<file path="src/rtl/fft_frame_writer.sv">
// Keeps bins 0..FFT_SIZE/2-1 of each FFT frame, quantises them to pixels and writes them into the
// banked waterfall RAM ring. Define FFT_LOG_SCALE_EN for log2 pixel scaling (default: linear shift).
module fft_frame_writer #(
  parameter int unsigned NO_BANKS       = 2,
  parameter int unsigned RAM_ADDR_WIDTH = 12,
  parameter int unsigned NO_FFTS        = 50,
  parameter int unsigned FFT_SIZE       = 256,
  parameter int unsigned MAG_WIDTH      = 16,
  parameter int unsigned PIX_WIDTH      = 4,
  parameter int unsigned MAG_SHIFT      = 12
) (
  input  logic                          clk,
  input  logic                          rst_n,
  input  logic                          s_valid,
  output logic                          s_ready,
  input  logic [MAG_WIDTH-1:0]          s_data,
  input  logic                          s_last,
  output logic [NO_BANKS-1:0]           wr_bank_select,
  output logic [RAM_ADDR_WIDTH-1:0]     wr_address,
  output logic [PIX_WIDTH-1:0]          wr_data,
  output logic [$clog2(NO_FFTS)-1:0]    oldest_fft_idx,
  output logic                          frame_done,
  output logic                          frame_err
);

  localparam int unsigned IDX_W   = $clog2(NO_FFTS);
  localparam int unsigned BIN_W   = $clog2(FFT_SIZE);
  localparam int unsigned KEEP_W  = $clog2(FFT_SIZE / 2);
  localparam int unsigned PIX_MAX = (2 ** PIX_WIDTH) - 1;

  localparam logic [BIN_W-1:0] BIN_LAST  = BIN_W'(FFT_SIZE - 1);
  localparam logic [BIN_W-1:0] LAST_KEPT = BIN_W'(FFT_SIZE / 2 - 1);
  localparam logic [IDX_W-1:0] IDX_LAST  = IDX_W'(NO_FFTS - 1);

  typedef enum logic [1:0] {ST_IDLE, ST_WRITE, ST_SKIP, ST_COMMIT} state_e;

  state_e                      state_q, state_d;
  logic [BIN_W-1:0]            bin_cnt_q, bin_cnt_d;
  logic [IDX_W-1:0]            wr_idx_q, wr_idx_d;
  logic                        ready_q, ready_d;
  logic [NO_BANKS-1:0]         wr_sel_q, wr_sel_d;
  logic [RAM_ADDR_WIDTH-1:0]   wr_addr_q, wr_addr_d;
  logic [PIX_WIDTH-1:0]        wr_data_q, wr_data_d;
  logic                        done_q, done_d;
  logic                        err_q, err_d;
  logic                        xfer_c;
  logic [PIX_WIDTH-1:0]        pix_c;

  assign xfer_c = s_valid & ready_q;

`ifdef FFT_LOG_SCALE_EN
  localparam int unsigned MSB_W = $clog2(MAG_WIDTH);
  logic [MSB_W-1:0] msb_c;

  // Pixel is the position of the leading one, clamped to the pixel range.
  always_comb begin
    msb_c = '0;
    for (int unsigned i = 0; i < MAG_WIDTH; i++) begin
      if (s_data[i]) msb_c = MSB_W'(i);
    end
    pix_c = (32'(msb_c) > PIX_MAX) ? PIX_WIDTH'(PIX_MAX) : PIX_WIDTH'(msb_c);
  end
`else
  logic [MAG_WIDTH-1:0] mag_shift_c;

  // Linear scaling: drop the low MAG_SHIFT bits, then saturate.
  always_comb begin
    mag_shift_c = s_data >> MAG_SHIFT;
    pix_c = (mag_shift_c > MAG_WIDTH'(PIX_MAX)) ? PIX_WIDTH'(PIX_MAX) : PIX_WIDTH'(mag_shift_c);
  end
`endif

  // Frame sequencing: write kept bins, skip the mirror half, commit or abort on the frame end.
  always_comb begin
    state_d   = state_q;
    bin_cnt_d = bin_cnt_q;
    wr_idx_d  = wr_idx_q;
    wr_sel_d  = '0;
    wr_addr_d = wr_addr_q;
    wr_data_d = wr_data_q;
    done_d    = 1'b0;
    err_d     = 1'b0;
    case (state_q)
      ST_IDLE, ST_WRITE, ST_SKIP: begin
        if (xfer_c) begin
          if (state_q != ST_SKIP) begin
            wr_sel_d  = NO_BANKS'(1) << wr_idx_q[IDX_W-1];
            wr_addr_d = RAM_ADDR_WIDTH'({wr_idx_q[IDX_W-2:0], bin_cnt_q[KEEP_W-1:0]});
            wr_data_d = pix_c;
          end
          if (bin_cnt_q == BIN_LAST) begin
            bin_cnt_d = '0;
            if (s_last) begin
              state_d = ST_COMMIT;
              done_d  = 1'b1;
            end else begin
              state_d = ST_IDLE;
              err_d   = 1'b1;
            end
          end else if (s_last) begin
            bin_cnt_d = '0;
            state_d   = ST_IDLE;
            err_d     = 1'b1;
          end else begin
            bin_cnt_d = bin_cnt_q + BIN_W'(1);
            state_d   = (bin_cnt_q >= LAST_KEPT) ? ST_SKIP : ST_WRITE;
          end
        end
      end
      ST_COMMIT: begin
        wr_idx_d = (wr_idx_q == IDX_LAST) ? '0 : wr_idx_q + IDX_W'(1);
        state_d  = ST_IDLE;
      end
      default: state_d = ST_IDLE;
    endcase
    ready_d = (state_d != ST_COMMIT);
  end

  always_ff @(posedge clk) begin
    if (!rst_n) begin
      state_q   <= ST_IDLE;
      bin_cnt_q <= '0;
      wr_idx_q  <= '0;
      ready_q   <= 1'b0;
      wr_sel_q  <= '0;
      wr_addr_q <= '0;
      wr_data_q <= '0;
      done_q    <= 1'b0;
      err_q     <= 1'b0;
    end else begin
      state_q   <= state_d;
      bin_cnt_q <= bin_cnt_d;
      wr_idx_q  <= wr_idx_d;
      ready_q   <= ready_d;
      wr_sel_q  <= wr_sel_d;
      wr_addr_q <= wr_addr_d;
      wr_data_q <= wr_data_d;
      done_q    <= done_d;
      err_q     <= err_d;
    end
  end

  // The next slot to be written is the one holding the oldest complete frame.
  assign oldest_fft_idx = wr_idx_q;
  assign s_ready        = ready_q;
  assign wr_bank_select = wr_sel_q;
  assign wr_address     = wr_addr_q;
  assign wr_data        = wr_data_q;
  assign frame_done     = done_q;
  assign frame_err      = err_q;

endmodule

</file>
<file path="config.mk">
export PLATFORM = ihp-sg13g2
export DESIGN_NAME = fft_frame_writer
export DESIGN_NICKNAME = d
export VERILOG_FILES = /design/src/rtl/fft_frame_writer.sv
export SDC_FILE = /design/constraint.sdc
export NUM_CORES = 1
export LEC_CHECK = 0
export ABC_AREA = 0
export BUFFER_PORTS_ARGS = -buffer_cell sg13g2_buf_4
export CAP_MARGIN = 10
export CORE_MARGIN = 22
export CORE_UTILIZATION = 45
export CTS_CLUSTER_DIAMETER = 60
export DETAILED_ROUTE_END_ITERATION = 6
export GPL_ROUTABILITY_DRIVEN = 0
export PLACE_DENSITY = 0.7
export SETUP_SLACK_MARGIN = 0.4
export SYNTH_ARGS = -nofsm -noshare
export SYNTH_HDL_FRONTEND = slang
export SYNTH_SLANG_ARGS = --single-unit
</file>
<file path="constraint.sdc">
create_clock -name clk -period 1.4 [get_ports clk]
set_input_delay 0.07 -clock clk [delete_from_list [all_inputs] [get_ports clk]]
set_output_delay 0.07 -clock clk [all_outputs]
set_load 0.02 [all_outputs]
</file>
<file path="ihp-sg13g2_excerpts/config.mk">
# Excerpt of ihp-sg13g2/config.mk
# A value set with ?= is a default, which the design's own settings replace.
export DONT_USE_CELLS += \
sg13g2_lgcp_1 \
sg13g2_sighold \
sg13g2_slgcp_1 \
sg13g2_dfrbp_2
export IO_PLACER_V ?= Metal2
export IO_PLACER_H ?= Metal3
export MIN_ROUTING_LAYER    ?= Metal2
export MAX_ROUTING_LAYER    ?= Metal5
</file>
<file path="ihp-sg13g2_excerpts/tech.lef">
# Excerpt of ihp-sg13g2/lef/sg13g2_tech.lef
LAYER Metal2
  TYPE ROUTING ;
  DIRECTION VERTICAL ;
  PITCH 0.48 ;
  WIDTH 0.20 ;
END Metal2
LAYER Metal3
  TYPE ROUTING ;
  DIRECTION HORIZONTAL ;
  PITCH 0.42 ;
  WIDTH 0.20 ;
END Metal3
LAYER Metal4
  TYPE ROUTING ;
  DIRECTION VERTICAL ;
  PITCH 0.48 ;
  WIDTH 0.20 ;
END Metal4
LAYER Metal5
  TYPE ROUTING ;
  DIRECTION HORIZONTAL ;
  PITCH 0.42 ;
  WIDTH 0.20 ;
END Metal5
# Excerpt of ihp-sg13g2/lef/sg13g2_stdcell.lef
SITE CoreSite
  CLASS CORE ;
  SIZE 0.48 BY 3.78 ;
END CoreSite
</file>
<file path="ihp-sg13g2_excerpts/setRC.tcl">
# Excerpt of ihp-sg13g2/setRC.tcl
# Resistance in kohm and capacitance in pF, per um of wire. Final timing uses extracted values instead.
set_layer_rc -layer Metal2 -resistance 2.53519E-03 -capacitance 1.69121E-04
set_layer_rc -layer Metal3 -resistance 1.54329E-03 -capacitance 1.82832E-04
set_layer_rc -layer Metal4 -resistance 6.31424E-04 -capacitance 1.66454E-04
set_layer_rc -layer Metal5 -resistance 6.84051E-04 -capacitance 8.57431E-05
set_wire_rc -signal -resistance 2.07259E-03 -capacitance 1.73072E-04
set_wire_rc -clock -resistance 2.48603E-03 -capacitance 1.44812E-04
</file>
<file path="ihp-sg13g2_excerpts/cells.lib">
/* An excerpt, not the whole library; the values are those that the flow read. It holds, for a
   selection of cell families, the type with the most total area after synthesis of run 1. It also
   covers part of the worst setup path after synthesis of run 1. Delay tables are given for some
   arcs of that path, cut to the rows and columns near its slews and loads. The other tables are
   samples, cut to their first index points. Other cells, attributes and tables are omitted. */
/* ihp-sg13g2/lib/sg13g2_stdcell_typ_1p20V_25C.lib */
library (sg13g2_stdcell_typ_1p20V_25C) {
  delay_model : table_lookup;
  capacitive_load_unit (1,pf);
  leakage_power_unit : "1pW";
  time_unit : "1ns";
  voltage_unit : "1V";
  input_threshold_pct_fall : 50;
  input_threshold_pct_rise : 50;
  nom_temperature : 25;
  nom_voltage : 1.2;
  output_threshold_pct_fall : 50;
  output_threshold_pct_rise : 50;
  slew_lower_threshold_pct_fall : 20;
  slew_lower_threshold_pct_rise : 20;
  slew_upper_threshold_pct_fall : 80;
  slew_upper_threshold_pct_rise : 80;
  operating_conditions (sg13g2_stdcell_typ_1p20V_25C) {
    process : 1;
    temperature : 25;
    voltage : 1.2;
  }
  lu_table_template (TIMING_DELAY_7x7ds1) {
    variable_1 : input_net_transition;
    variable_2 : total_output_net_capacitance;
  }
  power_lut_template (passive_POWER_7x1ds1) {
    variable_1 : input_transition_time;
  }
  cell (sg13g2_a21oi_1) {
    area : 9.072;
    cell_leakage_power : 114.477;
    pin (Y) {
      direction : "output";
      function : "!((A1*A2)+B1)";
    }
    pin (A1) {
      direction : "input";
      capacitance : 0.00301392;
    }
    pin (A2) {
      direction : "input";
      capacitance : 0.00304949;
    }
    pin (B1) {
      direction : "input";
      capacitance : 0.00287829;
    }
  }
  cell (sg13g2_and2_2) {
    area : 10.8864;
    pin (X) {
      direction : "output";
      function : "(A*B)";
      timing () {
        related_pin : "B";
        timing_sense : positive_unate;
        timing_type : combinational;
        cell_rise (TIMING_DELAY_7x7ds1) {
          index_1 ("0.0186, 0.0966, 0.174, 0.3294");
          index_2 ("0.001, 0.0468, 0.078");
          values ( \
            "0.0863817, 0.164218, 0.208246", \
            "0.119986, 0.198528, 0.24261", \
            "0.144608, 0.224905, 0.269037", \
            "0.181627, 0.265615, 0.309697" \
          );
        }
      }
    }
    pin (A) {
      direction : "input";
      capacitance : 0.00253864;
    }
    pin (B) {
      direction : "input";
      capacitance : 0.00255322;
    }
  }
  cell (sg13g2_dfrbpq_1) {
    area : 48.9888;
    cell_leakage_power : 510.516;
    pin (Q) {
      direction : "output";
      function : "IQ";
      timing () {
        related_pin : "CLK";
        timing_sense : non_unate;
        timing_type : rising_edge;
        cell_rise (TIMING_DELAY_7x7ds1) {
          index_1 ("0.0186, 0.0966");
          index_2 ("0.0234, 0.039");
          values ( \
            "0.221556, 0.264872", \
            "0.259702, 0.303134" \
          );
        }
      }
    }
    pin (CLK) {
      direction : "input";
      capacitance : 0.00276968;
      internal_power () {
        rise_power (passive_POWER_7x1ds1) {
          index_1 ("0.0186, 0.0966");
          values ( \
            "0.0110468, 0.0106605" \
          );
        }
      }
    }
    pin (D) {
      direction : "input";
      capacitance : 0.00141962;
    }
    pin (RESET_B) {
      direction : "input";
      capacitance : 0.00508666;
    }
    ff (IQ,IQN) {
      clear : "RESET_B'";
      clocked_on : "CLK";
      next_state : "D";
    }
  }
  cell (sg13g2_nand2_2) {
    area : 10.8864;
    pin (Y) {
      direction : "output";
      function : "!(A*B)";
      timing () {
        related_pin : "A";
        timing_sense : negative_unate;
        timing_type : combinational;
        cell_fall (TIMING_DELAY_7x7ds1) {
          index_1 ("0.0186, 0.0966, 0.174");
          index_2 ("0.001, 0.0468");
          values ( \
            "0.027759, 0.128487", \
            "0.0486642, 0.169885", \
            "0.0604594, 0.205843" \
          );
        }
      }
    }
    pin (A) {
      direction : "input";
      capacitance : 0.00559162;
    }
    pin (B) {
      direction : "input";
      capacitance : 0.00571313;
    }
  }
  cell (sg13g2_nor2_1) {
    area : 7.2576;
    pin (Y) {
      direction : "output";
      function : "!(A+B)";
      timing () {
        related_pin : "A";
        timing_sense : negative_unate;
        timing_type : combinational;
        cell_fall (TIMING_DELAY_7x7ds1) {
          index_1 ("0.0966, 0.174, 0.3294");
          index_2 ("0.001, 0.0234");
          values ( \
            "0.0514367, 0.123247", \
            "0.0665129, 0.158645", \
            "0.0866908, 0.21205" \
          );
        }
      }
    }
    pin (A) {
      direction : "input";
      capacitance : 0.00304068;
    }
    pin (B) {
      direction : "input";
      capacitance : 0.00291906;
    }
  }
  cell (sg13g2_o21ai_1) {
    area : 9.072;
    cell_leakage_power : 126.64;
    pin (Y) {
      direction : "output";
      function : "!((A1+A2)*B1)";
      timing () {
        related_pin : "A2";
        timing_sense : negative_unate;
        timing_type : combinational;
        cell_rise (TIMING_DELAY_7x7ds1) {
          index_1 ("0.0186, 0.0966");
          index_2 ("0.001, 0.0234, 0.039");
          values ( \
            "0.0584838, 0.216364, 0.323736", \
            "0.0878974, 0.251992, 0.359716" \
          );
        }
      }
    }
    pin (A1) {
      direction : "input";
      capacitance : 0.00337155;
    }
    pin (A2) {
      direction : "input";
      capacitance : 0.0033406;
    }
    pin (B1) {
      direction : "input";
      capacitance : 0.00320963;
    }
  }
}
</file>
* Cells and area after synthesis of run 1, for the excerpt's cell types *
instances and area
  library cell      number  area (um^2)
  dfrbpq_1          37      1812.6
  o21ai_1           23      208.7
  a21oi_1           22      199.6
  nor2_1            16      116.1
  nand2_2           3       32.7
  and2_2            1       10.9
  other types (20)  79      803.8
  all cells         181     3184.3

* Slew, load and delay along the worst setup path after synthesis of run 1 *
OpenSTA, ideal clock, no wires.

launch
  kind = register -> register
  launch clock arrival = 0.0000 ns

arcs
  library cell  pins    edges       input transition (ns)  fanout  output load (pF)  cell delay (ns)  arrival at the output (ns)
  dfrbpq_1      CLK->Q  rise->rise  0.0000                 3       0.0286            0.2268           0.2268
  and2_2        B->X    rise->rise  0.1238                 1       0.0087            0.1420           0.3688
  buf_8         A->X    rise->rise  0.0389                 7       0.0240            0.0747           0.4435
  nand2_2       A->Y    rise->fall  0.0264                 4       0.0139            0.0588           0.5022
  o21ai_1       A2->Y   fall->rise  0.0567                 7       0.0211            0.2171           0.7194
  nor2_1        A->Y    rise->fall  0.2404                 1       0.0014            0.0772           0.7966

end of the path
  arrival = 0.7966 ns
  data required time = 1.2706 ns
  slack = 0.4740 ns

==> parameters.txt, run 1 <==
Parameter                              Value

Status
  Status ... finished clean

Global routing
  Aggregate global routing overflow ... 0
  Wire length of the first global-routing pass ... roughly 9000 µm
  Total GRT Usage ... 0.0510
  Antenna violations before repair ... 0
  Largest net degree at the start of global routing ... 9
  Via count of the first global-routing pass ... around 1400

Finish
  Register cell area after layout ... ~1800 µm²
  Antenna diodes ... 0
  Total area of multi-input combinational cells ... about 1300 µm²
  Post-layout nets ... slightly below 300
  Number of cells in the finished layout apart from fillers ... 273
  Utilization of the core after routing ... 0.595
  Area growth from synthesis to layout ... 30.6%
  Number of inserted filler cells in the final layout ... 396
  Fraction of layout instances using a drive strength above 1 ... 0.220

Floorplan
  Site Rows ... 22
  Number of well taps ... 0
  Die Y ... 128 µm
  Die width ... approximately 130 µm
  Top-Level Pins ... 47
  Core box area ... around 7000 µm²
  Die area ... about 16000 µm²
  Effective utilization at floorplan ... 0.456

Detailed routing
  Number of iterations in the first detailed-routing pass ... 4
  First DRT Iteration DRCs ... 66
  Antenna viol nets, final ... 0
  Total detailed-routing wirelength ... about 5700 µm
  Overall via count from detail_route ... approximately 1500
  Post-route DRC ... 0
  Average wire per standard cell ... 20.9 µm
  Average vias per placed instance ... between 5 and 6

Yosys
  Cell variety after synth ... 26
  Gate Count Post-Synth ... approximately 180
  Prevailing post-synth register cell ... dfrbpq_1
  Yosys warnings ... 1
  Leading area contributor after synthesis ... dfrbpq_1
  Flip-flop and latch count after synthesis ... 37
  Most instantiated library cell after synthesis ... dfrbpq_1
  Synthesized area per cell ... around 18 µm²
  Share of synthesized area occupied by flip-flops and latches ... 0.569
  Cell types with the highest counts after synthesis ... dfrbpq_1 (37), o21ai_1 (23), a21oi_1 (22)
  Proportion of netlist area held by the largest area contributor ... 0.569
  Post-synthesis instance area ... 3180 µm²
  Largest cells by area after synthesis ... dfrbpq_1 (57%), o21ai_1 (6.6%), a21oi_1 (6.3%)

Min path
  Hold EP ... wr_data[1]
  Path category of the worst min-delay check ... primary input to flip-flop
  Number of cells on the worst hold path ... 3
  Worst min-delay path startpoint ... s_data[13]

Power
  Switching pwr ... 0.317 mW
  P_int ... about 1.7 mW
  Static power due to leakage ... a little under 200 nW
  Pwr per Cell Area ... slightly below 500 nW/µm²
  Share of power burned in combinational logic ... 0.051
  Peak supply drop ... roughly 4.4 mV
  Fraction of power consumed by the clock network ... 0.237
  Relative contribution of sequential cells to total power ... 0.712
  Net switching share of the total power ... 0.155

Timing
  Final hold violation count ... 0
  Total setup violations reported at the end of the flow ... 0
  Fraction of the cycle the final worst path needs ... 0.683
  Summed negative setup slack over all endpoints ... 0 ns
  Crit path time final ... roughly 0.96 ns
  Clock Skews ... between 0.006 and 0.007 ns
  Normalized max-slew margin ... 0.931
  Peak Freq ... roughly 1000 MHz
  Max-slew violation total from the final report ... 0
  Transition time at the pin with the least slew margin ... ~0.17 ns
  Pins over their fanout limit ... 0
  RSZ-0062 raised after global routing ... true

Clocking
  TritonCTS clock tree ... built
  Maximum level of the CTS H-tree ... 3
  Maximum buffer depth of the clock tree ... 2
  CTS Root Buffer Type ... buf_4
  Clock-pin slew on the worst setup and hold paths ... 0.04 ns
  Hold buffer count at cts ... 0
  # clock sinks ... 37
  Clock latency reported for the late side of the worst-skew pair ... 0.23 ns
  Total CTS buffers ... 9

Worst setup path
  Arrival time of the worst setup path ... ~1.1 ns
  Top fanout value on the critical path ... 6
  Critical-path top delay cell ... dfrbpq_2
  Crit Reg-Reg Startpoint ... state_q[1]
  Critical Path End Type ... flip-flop
  Setup slack of the most critical reg-to-reg path ... about 0.44 ns
  Cells along the critical path ... buf_2, and4_2, nand4_1, xor2_1, nor2_1
  Required time of the critical path ... ~1.5 ns
  Number of cell instances on the worst register-to-register path ... 5
  Endpoint of the lowest-slack register-to-register path ... oldest_fft_idx[5]
  Stage delay of the slowest cell on the critical path ... between 0.2 and 0.25 ns
  Setup Crit Path Kind ... flip-flop to flip-flop
  CP Launch Type ... flip-flop

Place
  DP Wirelength ... 4260 µm
  Placed Cells ... between 200 and 300
  Number of port buffers ... 34

Flow run
  Max-cap check violation count ... 0
[power groups by stage]
stage               Clock (mW)  Combinational (mW)  Sequential (mW)
floorplan                    0              0.0548             1.48
global placement             0              0.0972             1.47
detailed placement           0              0.0972             1.47
CTS                      0.505              0.0993             1.46
global route             0.544               0.117             1.46
finish                   0.484               0.104             1.46
[cells in the final DEF, fill, tap and decap left out]
cell	Yosys	routed
xor2_1	8	8
buf_1	3	11
nor2_2	1	1
tiehi	1	37
xnor2_1	5	5
dfrbpq_1	37	35
nor2_1	16	16
inv_1	3	6
nand2_1	20	20
and4_1	2	1
buf_4	0	44
and2_1	4	4
o21ai_1	23	23
nor2b_1	1	1
nor3_1	3	3
and4_2	0	1
or4_1	1	1
nand3_1	8	8
nor4_1	2	2
a21oi_1	22	22
nand4_1	6	6
and3_1	3	3
nand2b_1	1	1
and2_2	1	1
dfrbpq_2	0	2
nand2_2	3	3
buf_2	5	7
nor4_2	1	1
[worst max-delay path by stage]
| stage | end | cells past startpoint | start |
|---|---|---|---|
| final | oldest_fft_idx[5] | 5 | state_q[1] |
| after global routing | oldest_fft_idx[5] | 5 | state_q[1] |
| after CTS | oldest_fft_idx[5] | 5 | state_q[1] |
| after detailed placement | oldest_fft_idx[5] | 5 | state_q[1] |
| after global placement | oldest_fft_idx[5] | 5 | state_q[1] |
| after floorplan | bin_cnt_q[0] | 5 | s_ready |
[cells by family after synthesis]
group / count (synthesis) / synth area share
AO/OA/AOI/OAI: 45 / 0.128
XOR/XNOR: 13 / 0.0593
buffers and inverters: 12 / 0.0336
flip-flops: 37 / 0.569
other: 1 / 0.00228
AND/OR/NAND/NOR: 73 / 0.207
[area by class of cell]
class	instances	area share
Clock inverter	3	0.00393
Sequential cell	37	0.437
Inverter	3	0.00393
Multi-Input combinational cell	131	0.303
Clock buffer	9	0.0314
Timing Repair Buffer	53	0.157
Tie cell	37	0.0646
[stage by stage]
stage	cell area, µm²	hold WS (ns)	setup WS, ns	total power [mW]
2_1_floorplan	3450	0.157	0.474	1.53
3_3_place_gp	3940	0.242	0.386	1.57
3_5_place_dp	3940	0.246	0.368	1.57
4_1_cts	4100	0.00441	0.386	2.06
5_1_grt	4160	0.00330	0.358	2.12
6_report	4160	0.0184	0.444	2.05
[state kept, by name, summed over array words and instances, names as in the netlist]
| signal | flops |
|---|---|
| wr_bank_select | 2 |
| state_q | 2 |
| wr_data | 4 |
| wr_address | 12 |
| oldest_fft_idx | 6 |
| frame_err | 1 |
| frame_done | 1 |
| bin_cnt_q | 8 |
| s_ready | 1 |
[critical path, delay by kind of cell, from the launching register on]
kind,cells,cell delay (ns)
XOR/XNOR,1,0.12
buffers and inverters,1,0.10
AND/OR/NAND/NOR,3,0.39
flip-flops,1,0.22
[what timing repair did]
item,4_1_cts,5_1_grt
resized for setup,1,8
endpoints found under the hold margin,0,0
pin swaps,1,4
setup buffers,2,5
endpoints found under the setup margin,7,21
[metal layers]
metal	share of wire	routed length, µm	global-route usage
Metal2	0.56	3210	0.141
Metal4	0.014	77	0
Metal3	0.42	2410	0.0722
Metal5	0	0	0
(Power assumes the default switching activity.)
==> run 2: changes to the inputs <==
--- a/config.mk
+++ b/config.mk
@@ -5,7 +5,7 @@
 export SDC_FILE = /design/constraint.sdc
 export NUM_CORES = 1
 export LEC_CHECK = 0
-export ABC_AREA = 0
+export ABC_AREA = 1
 export BUFFER_PORTS_ARGS = -buffer_cell sg13g2_buf_4
 export CAP_MARGIN = 10
 export CORE_MARGIN = 22
@@ -13,7 +13,7 @@
 export CTS_CLUSTER_DIAMETER = 60
 export DETAILED_ROUTE_END_ITERATION = 6
 export GPL_ROUTABILITY_DRIVEN = 0
-export PLACE_DENSITY = 0.7
+export PLACE_DENSITY = 0.73
 export SETUP_SLACK_MARGIN = 0.4
 export SYNTH_ARGS = -nofsm -noshare
 export SYNTH_HDL_FRONTEND = slang
==> constraint.sdc (replaced) <==
create_clock -name clk -period 0.8 [get_ports clk]
set_input_delay 0.04 -clock clk [delete_from_list [all_inputs] [get_ports clk]]
set_output_delay 0.04 -clock clk [all_outputs]
set_load 0.02 [all_outputs]
==> parameters.txt, run 2 <==
Parameter                              Value

Worst setup path
  Arrival time of the worst setup path ... 1.15 ns
  Top fanout value on the critical path ... 3
  Cells along the critical path ... nand3_1, nor3_2, nand4_1, nand3_1, nand2_2, a21oi_2
  CP Launch Type ... flip-flop
  Stage delay of the slowest cell on the critical path ... around 0.2 ns
  Required time of the critical path ... 0.89 ns
  Critical Path End Type ... flip-flop
  Worst path most repeated cell ... nand3_1
  Critical-path top delay cell ... dfrbpq_2
  Setup Crit Path Kind ... flip-flop to flip-flop

Global routing
  Via count of the first global-routing pass ... roughly 1800
  Most used routing layer in global routing ... Metal2
  Largest net degree at the start of global routing ... 9
  Aggregate global routing overflow ... 0
  Antenna violations before repair ... 0
  Metal3 layer usage reported by global route ... 0.0888
  Global-route track usage on Metal2 ... 0.176
  Total GRT Usage ... 0.0635
  Metal4 track demand over resource ... 0
  Wire length of the first global-routing pass ... about 11000 µm

Yosys
  Cell variety after synth ... 21
  Most instantiated library cell after synthesis ... dfrbpq_1
  Synthesized area per cell ... 16.2 µm²
  Leading area contributor after synthesis ... dfrbpq_1
  Largest cells by area after synthesis ... dfrbpq_1 (58%), inv_1 (5.9%), a21oi_1 (5.8%)
  Proportion of netlist area held by the largest area contributor ... 0.579
  Cell types with the highest counts after synthesis ... dfrbpq_1 (37), inv_1 (34), a21oi_1 (20)
  Share of synthesized area occupied by flip-flops and latches ... 0.579
  Prevailing post-synth register cell ... dfrbpq_1
  Post-synthesis instance area ... about 3100 µm²
  Gate Count Post-Synth ... 193
  Yosys warnings ... 1
  Flip-flop and latch count after synthesis ... 37

Finish
  Number of cells in the finished layout apart from fillers ... roughly 370
  Utilization of the core after routing ... 0.821
  Cell area after layout ... approximately 5400 µm²
  Fraction of layout instances using a drive strength above 1 ... 0.433
  Commonest non-fill, non-tap cell in the layout ... buf_1
  Antenna diodes ... 0
  Post-layout nets ... 382
  Area growth from synthesis to layout ... 73.1%
  Flip-flop count of the largest register, all copies and words added ... 12
  Most frequent cells in the layout ... buf_1 (70), tiehi (37), buf_8 (31)

Power
  Fraction of power consumed by the clock network ... 0.226
  Net switching share of the total power ... 0.167
  Share of power burned in combinational logic ... 0.102
  Static power due to leakage ... 132 nW
  Relative contribution of sequential cells to total power ... 0.672
  Switching pwr ... around 0.65 mW
  P_int ... about 3.2 mW
  Peak supply drop ... between 6 and 7 mV
  Pwr per Cell Area ... about 720 nW/µm²

Min path
  Path category of the worst min-delay check ... primary input to flip-flop

Clocking
  Clock-pin slew on the worst setup and hold paths ... about 0.040 ns
  Total CTS buffers ... 9
  Maximum buffer depth of the clock tree ... 2
  # clock sinks ... 37
  Maximum level of the CTS H-tree ... 3
  TritonCTS clock tree ... built
  CTS Root Buffer Type ... buf_4
  Clock latency reported for the late side of the worst-skew pair ... between 0.2 and 0.25 ns

Floorplan
  Site Rows ... 21
  Die width ... 127 µm
  Core box area ... between 6000 and 7000 µm²
  Die Y ... 127 µm
  Die area ... about 16000 µm²
  Top-Level Pins ... 47
  Effective utilization at floorplan ... 0.475
  Number of well taps ... 0

Detailed routing
  Post-route DRC ... 0
  Average wire per standard cell ... approximately 21 µm
  WL Metal3 ... 2910 µm
  Routed length on Metal4 ... approximately 180 µm
  Total detailed-routing wirelength ... about 7600 µm
  Average vias per placed instance ... around 5
  Overall via count from detail_route ... about 1800
  Antenna viol nets, final ... 0
  Number of iterations in the first detailed-routing pass ... 4
  Metal2 Routed Length ... between 4000 and 5000 µm
  First DRT Iteration DRCs ... between 100 and 150

Timing
  RSZ-0062 raised after global routing ... true
  Minimum setup slack in the final design ... -0.257 ns
  Summed negative setup slack over all endpoints ... -3.12 ns
  Final hold violation count ... 0
  Peak Freq ... 946 MHz
  Total setup violations reported at the end of the flow ... 35
  Fraction of the cycle the final worst path needs ... 1.32
  Worst hold slack after final layout ... between 0.009 and 0.01 ns
  Crit path time final ... 1.06 ns
  Transition time at the pin with the least slew margin ... between 0.2 and 0.25 ns
  Max-slew violation total from the final report ... 0
  Clock Skews ... between 0.007 and 0.008 ns
  Pins over their fanout limit ... 0
  Normalized max-slew margin ... 0.907

Place
  DP Area ... 4340 µm²
  DP Wirelength ... about 4700 µm
  Placed Cells ... 311
  Number of port buffers ... 34

Status
  Violations in the final reports ... setup timing
  Status ... complete, but fails checks

Flow run
  Max-cap check violation count ... 0
==> run 2: cell types whose count changed after synthesis, sizes merged, moves of 5 or more <==
cell   previous run  this run
inv               3        42
nor3              3        17
xor2              8         0
nand2            23        17
and2              5         0
nand3             8         3
nor2             17        22
o21ai            23        18
xnor2             5         0
==> run 2: path summary, 6_finish.rpt <==
kind,from,endpoint,slack [ns],cells past startpoint
hold / removal,rst_n,wr_address[8],0.009,3
setup reg to reg,bin_cnt_q[0],s_ready,-0.26,6
hold reg to reg,wr_address[7],wr_address[7],0.30,2
setup / recovery,bin_cnt_q[0],s_ready,-0.26,6
==> run 2: cells by family after synthesis <==
logic type / after synthesis / synth area share
AOI/OAI and AO/OA: 43 / 0.132
buffers and inverters: 48 / 0.0934
other: 1 / 0.00232
DFF: 37 / 0.579
and+or+nand+nor: 64 / 0.193
==> run 2: critical path, delay by kind of cell (launching register included) <==
family	cells	cell delay (ns)
AO/OA/AOI/OAI	1	0.07
flip-flops	1	0.20
AND/OR/NAND/NOR	5	0.68
==> run 2: layer usage <==
layer,vias to the layer above,part of all wire
Metal4,2,0.023
Metal5,-,0.0020
Metal2,823,0.59
Metal1,961,-
Metal3,38,0.38
==> run 2: what timing repair did <==
action,CTS,global route
hold endpoints to repair,3,2
pin swaps,8,26
gates resized for setup,75,24
endpoints found under the setup margin,64,64
setup buffers,22,18
==> run 2: through the flow <==
step	setup slack, ns	power [mW]
finish	-0.257	3.90
global route	-0.319	4.02
CTS	-0.186	3.89
detailed placement	-0.180	2.91
global placement	-0.110	2.90
floorplan	-0.0738	2.79
==> run 2: area by class of cell <==
type / count / area [µm²]
flip-flops and latches: 37 / 1870
multi-input cells: 107 / 1140
clock inverters: 3 / 16.3
inverters: 42 / 270
repair buffers: 128 / 1710
fillers: 232 / 1180
clock buffers: 11 / 145
tie cells: 37 / 269
==> run 2: power groups by stage <==
stage	Sequential, mW	Clock, mW	Combinational, mW
floorplan	2.65	0	0.136
global placement	2.62	0	0.278
detailed placement	2.62	0	0.284
CTS	2.62	0.902	0.369
global route	2.62	0.968	0.431
finish	2.62	0.879	0.398
